--- src/rtl/pipe_ctrl_pkg.sv ---
// Shared types and constants for the pipelined CPU controller.
package pipe_ctrl_pkg;

    localparam int unsigned CTRL_ALUC_W = 4;

    localparam logic [4:0] OP_ADD   = 5'b00000;
    localparam logic [4:0] OP_LOAD  = 5'b01000;
    localparam logic [4:0] OP_STORE = 5'b01001;
    localparam logic [4:0] OP_BEQ   = 5'b10000;
    localparam logic [4:0] OP_J     = 5'b10010;

    // ALU operation encodings driven onto ex_alucontrol
    localparam logic [CTRL_ALUC_W-1:0] ALU_ADD = 4'b0010;
    localparam logic [CTRL_ALUC_W-1:0] ALU_SUB = 4'b0110;

    typedef struct packed {
        logic [CTRL_ALUC_W-1:0] alucontrol;
        logic                   imm;
        logic                   memwe;
        logic                   load;
        logic                   regwe;
        logic                   regchange;
        logic                   is_branch;
        logic                   is_jump;
    } ctrl_t;

    typedef enum logic {
        RUN   = 1'b0,
        FLUSH = 1'b1
    } state_t;

    localparam ctrl_t CTRL_BUBBLE = '0;

endpackage

--- src/rtl/ctrl_decode.sv ---
// Combinational opcode decoder: ID-stage opcode to control word.
module ctrl_decode
    import pipe_ctrl_pkg::*;
(
    input  logic       instr_valid,
    input  logic [4:0] opcode,
    output ctrl_t      ctrl
);

    // Unknown opcodes and invalid slots decode to a bubble
    always_comb begin
        ctrl = CTRL_BUBBLE;
        if (instr_valid) begin
            unique case (opcode)
                OP_ADD: begin
                    ctrl.alucontrol = ALU_ADD;
                    ctrl.regwe      = 1'b1;
                end
                OP_LOAD: begin
                    ctrl.alucontrol = ALU_ADD;
                    ctrl.imm        = 1'b1;
                    ctrl.load       = 1'b1;
                    ctrl.regwe      = 1'b1;
                    ctrl.regchange  = 1'b1;
                end
                OP_STORE: begin
                    ctrl.alucontrol = ALU_ADD;
                    ctrl.imm        = 1'b1;
                    ctrl.memwe      = 1'b1;
                end
                OP_BEQ: begin
                    ctrl.alucontrol = ALU_SUB;
                    ctrl.is_branch  = 1'b1;
                end
                OP_J: begin
                    ctrl.is_jump = 1'b1;
                end
                default: ctrl = CTRL_BUBBLE;
            endcase
        end
    end

endmodule

--- src/rtl/pipe_controller.sv ---
// Pipelined CPU controller: ID decode, EX/MEM/WB control registers,
// load-use stall and EX-stage branch/jump resolution with flush.
// Optional macro PIPE_CTRL_PERF_EN adds saturating stall/flush counters.
module pipe_controller
    import pipe_ctrl_pkg::*;
#(
    parameter int unsigned INSTR_W    = 8,
    parameter int unsigned REG_W      = 3,
    parameter int unsigned FLAG_W     = 4,
    parameter int unsigned ALUC_W     = 4,
    parameter int unsigned BR_PENALTY = 2
) (
    input  logic               clk,
    input  logic               reset,
    input  logic               instr_valid,
    input  logic [INSTR_W-1:0] instr,
    input  logic [FLAG_W-1:0]  aluflags,
    output logic               stall,
    output logic               flush,
    output logic [2:0]         pccontrol,
    output logic [ALUC_W-1:0]  ex_alucontrol,
    output logic               ex_imm,
    output logic               mem_we,
    output logic               mem_load,
    output logic               wb_regwe,
`ifdef PIPE_CTRL_PERF_EN
    output logic               wb_regchange,
    output logic [15:0]        perf_stalls,
    output logic [15:0]        perf_flushes
`else
    output logic               wb_regchange
`endif
);

    ctrl_t            id_ctrl;
    ctrl_t            ex_q;
    logic [REG_W-1:0] ex_dst_q;
    logic             mem_we_q, mem_load_q, mem_regwe_q, mem_regchange_q;
    logic             wb_regwe_q, wb_regchange_q;
    state_t           state_q;
    logic [2:0]       cnt_q;
    logic             take, hazard;
    logic             unused_flags;

    assign unused_flags = ^aluflags[FLAG_W-1:1];

    ctrl_decode u_decode (
        .instr_valid (instr_valid),
        .opcode      (instr[INSTR_W-1:INSTR_W-5]),
        .ctrl        (id_ctrl)
    );

    // Hazard and redirect decisions; a redirect always overrides a stall
    always_comb begin
        take      = ex_q.is_jump | (ex_q.is_branch & aluflags[0]);
        hazard    = ex_q.load & instr_valid & (instr[REG_W-1:0] == ex_dst_q);
        flush     = take | (state_q == FLUSH);
        stall     = hazard & ~flush;
        pccontrol = 3'd0;
        if (ex_q.is_jump) begin
            pccontrol = 3'd2;
        end else if (take) begin
            pccontrol = 3'd1;
        end
    end

    // Flush FSM: stays in FLUSH for the remaining penalty cycles after a redirect
    always_ff @(posedge clk) begin
        if (reset) begin
            state_q <= RUN;
            cnt_q   <= 3'd0;
        end else begin
            case (state_q)
                RUN: begin
                    if (take && BR_PENALTY > 1) begin
                        state_q <= FLUSH;
                        cnt_q   <= 3'(BR_PENALTY - 1);
                    end
                end
                FLUSH: begin
                    cnt_q <= cnt_q - 3'd1;
                    if (cnt_q == 3'd1) begin
                        state_q <= RUN;
                    end
                end
                default: begin
                    state_q <= RUN;
                    cnt_q   <= 3'd0;
                end
            endcase
        end
    end

    // Stage registers: EX takes a bubble on stall or flush; MEM and WB always advance
    always_ff @(posedge clk) begin
        if (reset) begin
            ex_q            <= CTRL_BUBBLE;
            ex_dst_q        <= '0;
            mem_we_q        <= 1'b0;
            mem_load_q      <= 1'b0;
            mem_regwe_q     <= 1'b0;
            mem_regchange_q <= 1'b0;
            wb_regwe_q      <= 1'b0;
            wb_regchange_q  <= 1'b0;
        end else begin
            ex_q            <= (stall || flush) ? CTRL_BUBBLE : id_ctrl;
            ex_dst_q        <= instr[REG_W-1:0];
            mem_we_q        <= ex_q.memwe;
            mem_load_q      <= ex_q.load;
            mem_regwe_q     <= ex_q.regwe;
            mem_regchange_q <= ex_q.regchange;
            wb_regwe_q      <= mem_regwe_q;
            wb_regchange_q  <= mem_regchange_q;
        end
    end

    assign ex_alucontrol = ALUC_W'(ex_q.alucontrol);
    assign ex_imm        = ex_q.imm;
    assign mem_we        = mem_we_q;
    assign mem_load      = mem_load_q;
    assign wb_regwe      = wb_regwe_q;
    assign wb_regchange  = wb_regchange_q;

`ifdef PIPE_CTRL_PERF_EN
    logic [15:0] perf_stalls_q, perf_flushes_q;

    // Saturating event counters
    always_ff @(posedge clk) begin
        if (reset) begin
            perf_stalls_q  <= '0;
            perf_flushes_q <= '0;
        end else begin
            if (stall && perf_stalls_q != 16'hFFFF) begin
                perf_stalls_q <= perf_stalls_q + 16'd1;
            end
            if (flush && perf_flushes_q != 16'hFFFF) begin
                perf_flushes_q <= perf_flushes_q + 16'd1;
            end
        end
    end

    assign perf_stalls  = perf_stalls_q;
    assign perf_flushes = perf_flushes_q;
`endif

endmodule

--- config.mk ---
export PLATFORM = asap7
export DESIGN_NAME = pipe_controller
export DESIGN_NICKNAME = d
export VERILOG_FILES = /design/src/rtl/pipe_ctrl_pkg.sv /design/src/rtl/ctrl_decode.sv /design/src/rtl/pipe_controller.sv
export SDC_FILE = /design/constraint.sdc
export NUM_CORES = 1
export LEC_CHECK = 0
export BUFFER_PORTS_ARGS = -buffer_cell BUFx2_ASAP7_75t_R
export CAP_MARGIN = 10
export CORE_UTILIZATION = 40
export CORNER = TC
export DETAILED_ROUTE_END_ITERATION = 16
export PLACE_DENSITY = 0.66
export SYNTH_ARGS = -nofsm -noshare
export SYNTH_HDL_FRONTEND = slang
export SYNTH_SLANG_ARGS = --single-unit
--- constraint.sdc ---
# times in ps, capacitances in fF
create_clock -name clk -period 230 [get_ports clk]
set_input_delay 46 -clock clk [delete_from_list [all_inputs] [get_ports clk]]
set_output_delay 46 -clock clk [all_outputs]
set_load 2 [all_outputs]
# == Yosys cells after proc, flatten, opt, wreduce, memory -nomap -nowiden ==
# Cells that the tools add are included.
# word_totals
register_bits,22
input_bits,15
output_inout_bits,14
elab_cells,52
# op_classes
add_sub_neg,1
eq_ne,7
mux,14
bitwise,9
n_reduce_logical,6
# ops
cell,n
case mux 3 bit (2 select lines),2
"== test 5 x 4 -> 1 bit, second input constant",2
"== test 5 bit, second input constant",2
two-way mux 1 bit,9
two-way mux 3 bit,2
OR reduction 3 bit,2
logical NOT 5 bit,1
bitwise AND 1 bit,4
OR reduction 2 bit,2
"== test 3 x 1 -> 1 bit, second input constant",1
== test 3 bit,1
NOT 1 bit,3
"subtractor 3 x 1 -> 3 bit, second input constant",1
"inequality test 2 bit, second input constant",1
OR 1 bit,2
case mux 1 bit (2 select lines),1
logical OR 1 bit,1

# == Longest topological paths before layout ==
# Gate-level depths: netlist of the first run.
# logic_depth
depth_word,7
mapped_depth,5
ltp_nobuf,5

# == Modules after synthesis ==
# A second synthesis of the first run with hierarchy kept.
# hier_totals
cells_unflattened,115
area_unflattened_um2,15.149
# by_module_without_submodules
module,instances,cells_per_inst,area_each_um2,seq_area_each_um2
pipe_controller,1,93,13.180,6.998
ctrl_decode,1,22,1.968,0.000

# == Worst setup path before layout of the first run ==
# Ideal clock, no wire load.
# synth_path
path_type,register -> output
startpoint,register state_q
endpoint,output stall
t_arrival_ps,176.3
required_time_ps,184.0
setup_slack_ps,7.7
path_stages_with_launch,6
n_path_buf,0
path_cell_list,DFFHQNx1 -> NAND2x2 -> AOI21x1 -> INVx3 -> OR2x2 -> INVx1
# synth_via
elab_chain_len,3
# synth_rtl
item,line,text
from (decl),pipe_controller.sv:40,state_t state_q;
from (signal assigned),pipe_controller.sv:70,state_q <= RUN;
from (signal assigned),pipe_controller.sv:76,state_q <= FLUSH;
from (signal assigned),pipe_controller.sv:83,state_q <= RUN;
OR 1 bit,pipe_controller.sv:57,flush = take | (state_q == FLUSH);
named net flush,pipe_controller.sv:19,"output logic flush,"
NOT 1 bit,pipe_controller.sv:58,stall = hazard & ~flush;
bitwise AND 1 bit,pipe_controller.sv:58,
to (decl),pipe_controller.sv:18,"output logic stall,"
# The timed path passes the listed nets, and every way through them passes these cells.

# == Worst setup path in the final report of the first run ==
# layout_path
startpoint,register ex_dst_q[1]
endpoint,output stall
# layout_via
elab_chain_len,3
# layout_rtl
item,line,text
from (decl),pipe_controller.sv:37,logic [REG_W-1:0] ex_dst_q;
from (signal assigned),pipe_controller.sv:107,ex_dst_q <= instr[REG_W-1:0];
== test 3 bit,pipe_controller.sv:56,hazard = ex_q.load & instr_valid & (instr[REG_W-1:0] == ex_dst_q);
bitwise AND 1 bit,pipe_controller.sv:56,
bitwise AND 1 bit,pipe_controller.sv:58,
# Every way passes these cells.

==> results of run 1 <==
==> registers in the layout (all words and copies together), names as in the netlist <==
register         count
state_q              1
wb_regchange         1
ex_alucontrol        2
ex_imm               1
mem_regwe_q          1
mem_we               1
mem_regchange_q      1
wb_regwe             1
cnt_q                3
ex_dst_q             3
ex_q                 5
==> metrics by stage <==
| stage | setup slack, ps | area (sq um) | utilization, % |
|---|---|---|---|
| detailed placement | -7.82 | 14.9 | 50.7 |
| global placement | -7.61 | 14.9 | 50.7 |
| CTS | -52.4 | 15.7 | 53.2 |
| floorplan | 7.75 | 12.2 | - |
| global route | -60.5 | 15.8 | 53.6 |
| finish | -49.7 | 15.8 | 53.6 |
==> power by group through the flow <==
| stage | clock [mW] | sequential, mW | combinational (mW) |
|---|---|---|---|
| 2_1_floorplan | 0 | 0.109 | 0.0112 |
| 3_3_place_gp | 0 | 0.109 | 0.0169 |
| 3_5_place_dp | 0 | 0.109 | 0.0171 |
| 4_1_cts | 0.0537 | 0.105 | 0.0178 |
| 5_1_grt | 0.0567 | 0.105 | 0.0187 |
| 6_report | 0.0521 | 0.105 | 0.0177 |
==> final cells by class <==
class | instances | area, sq um
Sequential cell | 20 | 5.83
Fill cell | 170 | 13.7
Clock buffer | 4 | 0.335
Tie cell | 3 | 0.131
Inverter | 17 | 0.773
Timing Repair Buffer | 32 | 2.64
Tap cell | 40 | 1.17
Multi-Input combinational cell | 42 | 4.90
==> path summary, 6_finish.rpt <==
| kind | startpoint | to | slack, ps | cells after the start |
|---|---|---|---|---|
| worst min-delay path | instr[3] | ex_q[5] | 14 | 2 |
| worst max-delay path | ex_dst_q[1] | stall | -50 | 5 |
| worst min register to register | ex_q[5] | mem_we | 48 | 1 |
| worst max register to register | state_q | ex_q[0] | 7 | 5 |
==> critical path, delay by kind of cell (launching register included) <==
| family | cells | cell delay, ps |
|---|---|---|
| xor+xnor | 1 | 24 |
| buf+inv | 2 | 27 |
| flops | 1 | 60 |
| simple gates | 2 | 77 |
==> cell usage in the layout (no fill, tap or decap), drive strengths merged <==
cell type,synthesis,final
BUF,7,36
OAI22,2,2
XNOR2,4,4
AND5,2,2
NOR2,8,8
AND2,7,7
DFFHQN,20,20
OR2,1,1
OR3,1,1
NAND2,2,2
AND4,3,3
TIELO,1,3
XOR2,1,1
AND3,7,7
AO21,1,1
AOI21,1,1
INV,17,17
AOI211,1,1
OR5,1,1
==> logic make-up (layout without fill, tap and decap cells) <==
family | Yosys count | in the layout | share of synthesized area [%]
buf+inv | 24 | 53 | 10.7
simple gates | 32 | 32 | 28.0
other cells | 1 | 3 | 0.362
compound gates | 5 | 5 | 5.56
xor+xnor | 5 | 5 | 7.00
flops | 20 | 20 | 48.3
==> layer usage <==
metal / wire length [um] / up-vias / part of all wire [%]
M7: 0 / - / 0
M6: 0 / 0 / 0
M5: 7 / 0 / 4.0
M4: 19 / 12 / 11
M3: 78 / 32 / 45
M2: 67 / 345 / 39
M1: - / 321 / -
==> what timing repair did <==
action	4_1_cts	5_1_grt
pin swaps	4	0
setup endpoints to repair	2	4
hold buffers	0	0
hold endpoints to repair	0	0
setup buffers	3	1
resized for setup	6	1
==> metrics.cfg, run 1 <==
[status]
run_status = finished, violations left
failed_checks = setup timing

[floorplan]
num_rows = 20
die_y_um = 7.49
start_util_pct = 41.0
die_w_um = 7.49
ios = 29
die_area_sq_um = 56.1
core_sq_um = 29.5

[clocking]
max-clock-path-buffers = 2
insertion_delay_ps = 46
clock_sinks = 20
path_clk_slew_ps = 33
htree_num_levels = 1
numCtsBuffers = 3
cts-root-buf = BUFx2
cts_tree = done

[critical_path]
worstSetupStartpointType = flop
cp.arrival_ps = 234
cp_max_fo = 2
path_class = reg -> out
crit_chain = XNOR2x1 -> OR5x1 -> OR2x2 -> INVx1 -> BUFx3
critPathRequiredTime_ps = 184
critPathSlowestCell = DFFHQNx1
worstSetupEndpointType = output port
critPathMaxStageDelay_ps = 60

[sta]
post-route-worst-setup-slack_ps = -49.7
rsz0062_at_grt = true
setup_viol = 2
fmax_ghz = 3.58
period_minus_slack_ps = 280
worst_pin_slew_ps = 55.0
tns_ps = -58.2
hold_viol = 0
finalCritPeriodShare_pct = 122
finalMaxSlewViolations = 0
relSlewSlack_pct = 82.8
hold_ws_ps = 13.9
skew_ps = 3.68

[logic_synthesis]
synth_area_sq_um = 12.1
ys_ff_latch = 20
syn_area_per_cell_sq_um = 0.139
synth_cell_type_count = 24
yosysMostFrequentCell = DFFHQNx1
ys_async_sr_fraction_pct = 0
synth_top_area_cell = DFFHQNx1
syn_inst = 87
synth_ff_type = DFFHQNx1
ys_seq_area_share_pct = 48.3
synth_area_leaders = DFFHQNx1, INVx1, NOR2x1
synth_top_area_share_pct = 48.3
synth_common_cells = DFFHQNx1, INVx1, NOR2x1
ys_warn_count = 1

[place]
dp_cells = 150
hpwl_um = 144
gp_congestion = 0.475
io_buffers = 22

[pwr]
seqPwrFrac_pct = 60.0
p_per_area_mw_per_mm2 = 11100
p_leak_nw = 14.7
p_comb_share_pct = 10.2
p_sw_share_pct = 23.3
p_total_uw = 175
internal-power_uw = 134
p_clk_share_pct = 29.8
peakVddDrop_mv = 5.50
p_switching_uw = 40.6

[global_routing]
grt_overflow = 0
grtUsagem3_pct = 8.09
grt.m2_usage_pct = 8.22
use_m4_pct = 2.54
grt.total_usage_pct = 4.18
grt_max_degree = 12
grt_busiest_layer = M2
grt_pass1_vias = 734
grt_pass1_wl_um = 306

[detailed_routing]
detail_route.wl_per_cell_um = 1.09
via_per_inst = 4.49
ant_nets = 0
drt_wl_total_um = 173
drt_pass1_iterations = 2
drtIter0Drc = 13
drc = 0
vias = 710

[finish]
n_antenna_cell = 0
final_layout_size_suffix_gt1_share_pct = 44.9
area_delta_synth_final_pct = 30.7
fin_nets = 134
fin_cells = 158

[run]
cap_violations = 0

[hold_path]
hold_class = in -> reg

(Power assumes the default switching activity.)
==> run 2: changes to the inputs <==
Settings changed: BUFFER_PORTS_ARGS -buffer_cell BUFx2_ASAP7_75t_R to -buffer_cell BUFx3_ASAP7_75t_R.
==> run 2 against run 1 <==
The flow still finishes with violations (setup timing). Global-route usage is 0.20 points lower. Highest routed layer unchanged. Sequential power about the same. Critical path depth did not move. Combinational power rose by 5%. Maximum frequency up 0.19%. Die area unchanged. Worst hold slack about the same. Sequential share of layout area fell by 0.41 points. Utilization rose by 0.59 points. Critical path type unchanged. Worst setup slack improved by 0.52 ps.
==> metrics.cfg, run 2 (synthesis gave the netlist of run 1 again) <==
[status]
run_status = finished, violations left
failed_checks = setup timing

[sta]
worst_pin_slew_ps = 57.1  ; +2.11 ps
finalCritPeriodShare_pct = 121  ; -0.22 points
period_minus_slack_ps = 279  ; -0.517 ps
hold_viol = 0  ; unchanged
skew_ps = 4.85  ; +1.17 ps
rsz0062_at_grt = true
setup_viol = 2  ; unchanged
finalMaxSlewViolations = 0  ; unchanged
post-route-worst-setup-slack_ps = -49.1  ; +0.517 ps
relSlewSlack_pct = 82.2  ; -0.66 points
fmax_ghz = 3.58  ; +0.19%

[finish]
top_regs = ex_q x5, cnt_q x3, ex_dst_q x3
fin_nets = 132  ; -1.5%
layout_common_cells = BUFx3, DFFHQNx1, INVx1, NOR2x1, AND2x2
top_register = ex_q
layout_commonest_cell = BUFx3
fin_cells = 156  ; -1.3%
largest_reg_flops = 5  ; unchanged
fillers = 170  ; unchanged
final_layout_size_suffix_gt1_share_pct = 44.8  ; -0.088 points
area_delta_synth_final_pct = 32.1
n_antenna_cell = 0  ; unchanged

[clocking]
insertion_delay_ps = 46  ; about the same
cts_tree = done
clock_sinks = 20  ; unchanged
max-clock-path-buffers = 2  ; unchanged
path_clk_slew_ps = 34  ; about the same
htree_num_levels = 1  ; unchanged
numCtsBuffers = 3  ; unchanged
cts-root-buf = BUFx2

[detailed_routing]
drt_wl_total_um = 164  ; -5.2%
via_per_inst = 4.46  ; -0.72%
drc = 0  ; unchanged
drt_pass1_iterations = 2  ; unchanged
detail_route.wl_per_cell_um = 1.05  ; -4.0%
vias = 696  ; -2.0%
ant_nets = 0  ; unchanged
drtIter0Drc = 15  ; +2

[run]
cap_violations = 0  ; unchanged

[pwr]
p_total_uw = 175  ; about the same
p_per_area_mw_per_mm2 = 10900  ; -1.2%
peakVddDrop_mv = 5.36  ; -2.5%
p_leak_nw = 15.5  ; +5.7%

[place]
dp_cells = 149  ; -0.67%
gp_congestion = 0.471  ; -0.84%
dp_slack_ps = -2.14  ; +5.68 ps
hpwl_um = 141  ; -2.1%
io_buffers = 22  ; unchanged

[critical_path]
critPathSlowestCell = DFFHQNx1
cp.arrival_ps = 233  ; about the same
cp-startpoint = ex_dst_q[1]
path_class = reg -> out
crit_chain = XNOR2x1 -> OR5x1 -> OR2x2 -> INVx2 -> BUFx6f
critPathMaxStageDelay_ps = 60  ; about the same
worstSetupEndpointType = output port
r2r-start = state_q
cp_max_fo = 2  ; unchanged
critPathRequiredTime_ps = 184  ; about the same
rr_worst_depth = 5  ; unchanged
worstSetupStartpointType = flop

[floorplan]
core_sq_um = 29.5  ; unchanged
die_y_um = 7.49  ; unchanged
start_util_pct = 41.0  ; unchanged
die_w_um = 7.49  ; unchanged
num_rows = 20  ; unchanged
die_area_sq_um = 56.1  ; unchanged
ios = 29  ; unchanged

[global_routing]
grt_pass1_wl_um = 290  ; -5.2%
grt.total_usage_pct = 3.97  ; -0.20 points
grt_max_degree = 12  ; unchanged
grt_pass1_vias = 738  ; +0.54%
grt_overflow = 0  ; unchanged

[hold_path]
holdPathStages = 2  ; unchanged
hold_start = instr[3]
hold_class = in -> reg

[run 2: cell count changes in the layout (fill, tap and decap cells not counted)]
cell    previous run  this run
BUFx6f             2         3
BUFx3             11        27
INVx2              0         1
BUFx2             22         3
INVx1             16        15
[run 2: report_power, final]
group	internal [mW]	switching, mW	leakage (nW)
logic	0.00981	0.00865	10.8
registers	0.104	0.00111	4.41
clock network	0.0214	0.0298	0.341
[run 2: timing repair]
item,CTS,global route
endpoints found under the setup margin,2,3
gates resized for setup,4,2
hold buffers,0,0
pin swaps,3,4
setup buffers,3,0
cloned,0,0
[run 2: layout make-up]
type | count | area, sq um | area share (%)
tie | 3 | 0.131 | 0.823
clock buffer | 4 | 0.335 | 2.10
timing repair buffer | 30 | 2.80 | 17.6
inverter | 17 | 0.787 | 4.94
tap | 40 | 1.17 | 7.31
multi-input combinational | 42 | 4.90 | 30.7
sequential | 20 | 5.83 | 36.6
[run 2: final timing paths]
path              endpoint  slack, ps
hold / removal     ex_q[5]         14
setup / recovery     stall        -49
hold reg to reg     mem_we         43
setup reg to reg   ex_q[0]          8
[run 2: metrics by stage]
stage          TNS, ps  area (sq um)  hold slack (ps)  utilization, %
2_1_floorplan        0          12.2             48.1               -
3_3_place_gp     -2.85          15.2             48.7            51.5
3_5_place_dp     -2.14          15.2             49.4            51.5
4_1_cts          -63.2          15.9             13.0            53.9
5_1_grt          -78.3          16.0             10.6            54.2
6_report         -57.8          16.0             13.9            54.2
[run 2: worst max-delay path, delay by kind of cell (launching register included)]
family | cells | cell delay, ps
xor gates and xnor gates | 1 | 24
buffers and inverters | 2 | 24
DFF | 1 | 60
and+or+nand+nor | 2 | 78
[run 2: routing by layer]
metal | global-route usage (%) | share of wire [%] | wire length (um) | vias up
M1 | - | - | - | 316
M2 | 7.97 | 39 | 64 | 337
M3 | 7.59 | 46 | 75 | 33
M4 | 2.32 | 11 | 18 | 10
M5 | 1.70 | 3.0 | 5 | 0
M6 | 0 | 0 | 0 | 0
M7 | 0 | 0 | 0 | -
==> run 3: changes to the inputs <==
Settings changed: PLACE_DENSITY 0.66 to not set, SYNTH_HIERARCHICAL set to 1, SYNTH_MINIMUM_KEEP_SIZE set to 0.
==> run 3 against run 2 <==
The flow still finishes with violations (setup timing). Utilization fell by 3.6 points. Final cell count rose by 16%. Register-to-register slack improved by 22 ps. Combinational power increased by 15%. Routed wire length up 24%. Global-route usage grew 0.11 points. Sequential power is 20% higher. Critical path depth shrank 1. Synthesized area rose by 25%. Power up 14%. Design area increased by 15%. Critical path type unchanged.
==> metrics.cfg, run 3 <==
[critical_path]
worstSetupEndpointType = output port
path_class = reg -> out
critical-path-top-delay-family = simple AND/OR/NAND/NOR gates
critPathMaxStageDelay_ps = 62  ; +2 ps
cp.arrival_ps = 229  ; -4 ps
cp_max_fo = 2  ; unchanged
worstSetupStartpointType = flop
critical_path_buf_inv_count = 1  ; -1
critPathRequiredTime_ps = 184  ; about the same
critPathSlowestCell = DFFHQNx1
crit_chain = XNOR2x1 -> OR5x1 -> NOR2x2 -> BUFx6f

[detailed_routing]
drt_wl_total_um = 204  ; +24%
drc = 0  ; unchanged
vias = 873  ; +25%
drt_pass1_iterations = 2  ; unchanged
via_per_inst = 4.82  ; +8.1%
drtIter0Drc = 16  ; +1
detail_route.wl_per_cell_um = 1.13  ; +7.2%
ant_nets = 0  ; unchanged

[pwr]
p_comb_share_pct = 10.7  ; about the same
seqPwrFrac_pct = 62.9  ; +2.9 points
peakVddDrop_mv = 3.43  ; -36%
p_sw_share_pct = 24.5  ; +1.8 points
p_switching_uw = 48.9  ; +24%
p_leak_nw = 17.7  ; +14%
p_per_area_mw_per_mm2 = 10900  ; -0.52%
p_clk_share_pct = 26.4  ; -3.0 points
internal-power_uw = 151  ; +12%

[logic_synthesis]
ys_warn_count = 33  ; +32
synth_top_area_share_pct = 46.2  ; -2.1 points
ys_ff_latch = 24  ; +20%
synth_ff_type = DFFHQNx1
synth_cell_type_count = 26  ; +8.3%
syn_inst = 115  ; +32%
ys_async_sr_fraction_pct = 0  ; unchanged
synth_common_cells = DFFHQNx1, INVx1, BUFx2
synth_area_leaders = DFFHQNx1, AND3x2, INVx1
ys_seq_area_share_pct = 46.2  ; -2.1 points
yosysMostFrequentCell = DFFHQNx1
synth_top_area_cell = DFFHQNx1
syn_area_per_cell_sq_um = 0.132  ; -5.1%
synth_area_sq_um = 15.1  ; +25%

[sta]
finalMaxSlewViolations = 0  ; unchanged
worst_pin_slew_ps = 46.7  ; -10.4 ps
rsz0062_at_grt = true
skew_ps = 4.00  ; -0.844 ps
hold_viol = 0  ; unchanged
post-route-worst-setup-slack_ps = -45.4  ; +3.74 ps
period_minus_slack_ps = 275  ; -3.74 ps
fmax_ghz = 3.63  ; +1.4%
tns_ps = -45.4  ; +12.4 ps
relSlewSlack_pct = 85.4  ; +3.3 points
finalCritPeriodShare_pct = 120  ; -1.6 points
setup_viol = 1  ; -1

[finish]
fin_cells = 181  ; +16%
layout_common_cells = BUFx3, DFFHQNx1, INVx1, AND3x2, NOR2x1
multi_input_area_sq_um = 5.76  ; +18%
fillers = 221  ; +30%
largest_reg_flops = 6  ; +1
seq_area_sq_um = 7.00  ; +20%
stdcell_area_sq_um = 18.3  ; +15%
layout_commonest_cell = BUFx3
area_delta_synth_final_pct = 21.1
final_util_pct = 50.6  ; -3.6 points
n_antenna_cell = 0  ; unchanged
final_layout_size_suffix_gt1_share_pct = 48.9  ; +4.1 points
top_register = ex_q
fin_nets = 153  ; +16%

[global_routing]
grt_pass1_wl_um = 345  ; +19%
grt_max_degree = 15  ; +3
use_m4_pct = 1.42  ; -0.90 points
grt_overflow = 0  ; unchanged
grtUsagem3_pct = 7.10  ; -0.49 points
grt.m2_usage_pct = 9.30  ; +1.3 points
grt_pass1_vias = 819  ; +11%
grt.total_usage_pct = 4.08  ; +0.11 points
grt_busiest_layer = M2

[status]
failed_checks = setup timing
run_status = finished, violations left

[place]
io_buffers = 24  ; +9.1%
hpwl_um = 162  ; +14%
dp_slack_ps = 8.60  ; +10.7 ps
dp_cells = 172  ; +15%
post_dp_cell_area_sq_um = 17.6  ; +16%
gp_congestion = 0.463  ; -1.7%

[run]
cap_violations = 0  ; unchanged

[floorplan]
start_util_pct = 41.8  ; +0.81 points
die_w_um = 8.15  ; +8.8%
die_area_sq_um = 66.5  ; +18%
ios = 29  ; unchanged
core_sq_um = 36.2  ; +23%
die_y_um = 8.15  ; +8.8%
num_rows = 22  ; +10%

[clocking]
cts-root-buf = BUFx2
clock_sinks = 24  ; +20%
numCtsBuffers = 3  ; unchanged
cts_tree = done
path_clk_slew_ps = 41  ; +7 ps
hold_buffers = 0  ; unchanged
insertion_delay_ps = 49  ; +3 ps
htree_num_levels = 1  ; unchanged
max-clock-path-buffers = 2  ; unchanged

[hold_path]
hold_class = in -> reg

[run 3: cell types whose count changed after synthesis, moves of 3 or more]
cell / change
AND3x2: +6
BUFx2: +4
OA21x2: +3
INVx2: +4
INVx1: +4
OA211x2: +4
DFFHQNx1: +4
[run 3: per-layer routing]
| layer | wire length [um] | share of wire, % |
|---|---|---|
| M4 | 12 | 5.9 |
| M6 | 0 | 0 |
| M5 | 11 | 5.4 |
| M3 | 93 | 46 |
| M7 | 0 | 0 |
| M2 | 87 | 43 |
[run 3: layout make-up]
class	instances	area share, %
tie cells	3	0.715
inverters	25	6.52
repair buffers	30	14.6
flip-flops and latches	24	38.2
clock buffers	3	1.19
well taps	44	7.00
clock inverters	1	0.397
multi-input cells	51	31.4
[run 3: power groups by stage]
stage	sequential [mW]	clock [mW]	combinational (mW)
after floorplan	0.131	0	0.0149
after global placement	0.131	0	0.0207
after detailed placement	0.131	0	0.0209
after CTS	0.126	0.0544	0.0214
after global routing	0.126	0.0579	0.0225
final	0.126	0.0528	0.0213
[run 3: kinds of logic after synthesis]
| family | after synthesis | synth area share (%) |
|---|---|---|
| XOR/XNOR | 4 | 4.52 |
| AO/OA/AOI/OAI | 10 | 7.89 |
| other | 2 | 0.577 |
| buffers and inverters | 38 | 15.2 |
| flip-flops | 24 | 46.2 |
| AND/OR/NAND/NOR | 37 | 25.6 |
[run 3: path summary, 6_finish.rpt]
path | start | end | slack (ps) | depth (start not counted)
worst max-delay path | ex_dst_q[1] | stall | -45 | 4
worst min-delay path | reset | mem_load | 9 | 2
worst max register to register | ex_dst_q[1] | ex_imm | 30 | 4
worst min register to register | mem_regwe_q | wb_regwe | 48 | 1
[run 3: what timing repair did]
| action | 4_1_cts | 5_1_grt |
|---|---|---|
| setup endpoints to repair | 2 | 3 |
| pin swaps | 2 | 1 |
| resized for setup | 1 | 0 |
| setup buffers | 4 | 1 |
[run 3: metrics by stage]
step,power [mW],hold slack [ps]
2_1_floorplan,0.146,48.1
3_3_place_gp,0.152,48.8
4_1_cts,0.201,7.68
5_1_grt,0.206,5.82
3_5_place_dp,0.152,49.2
6_report,0.200,8.83
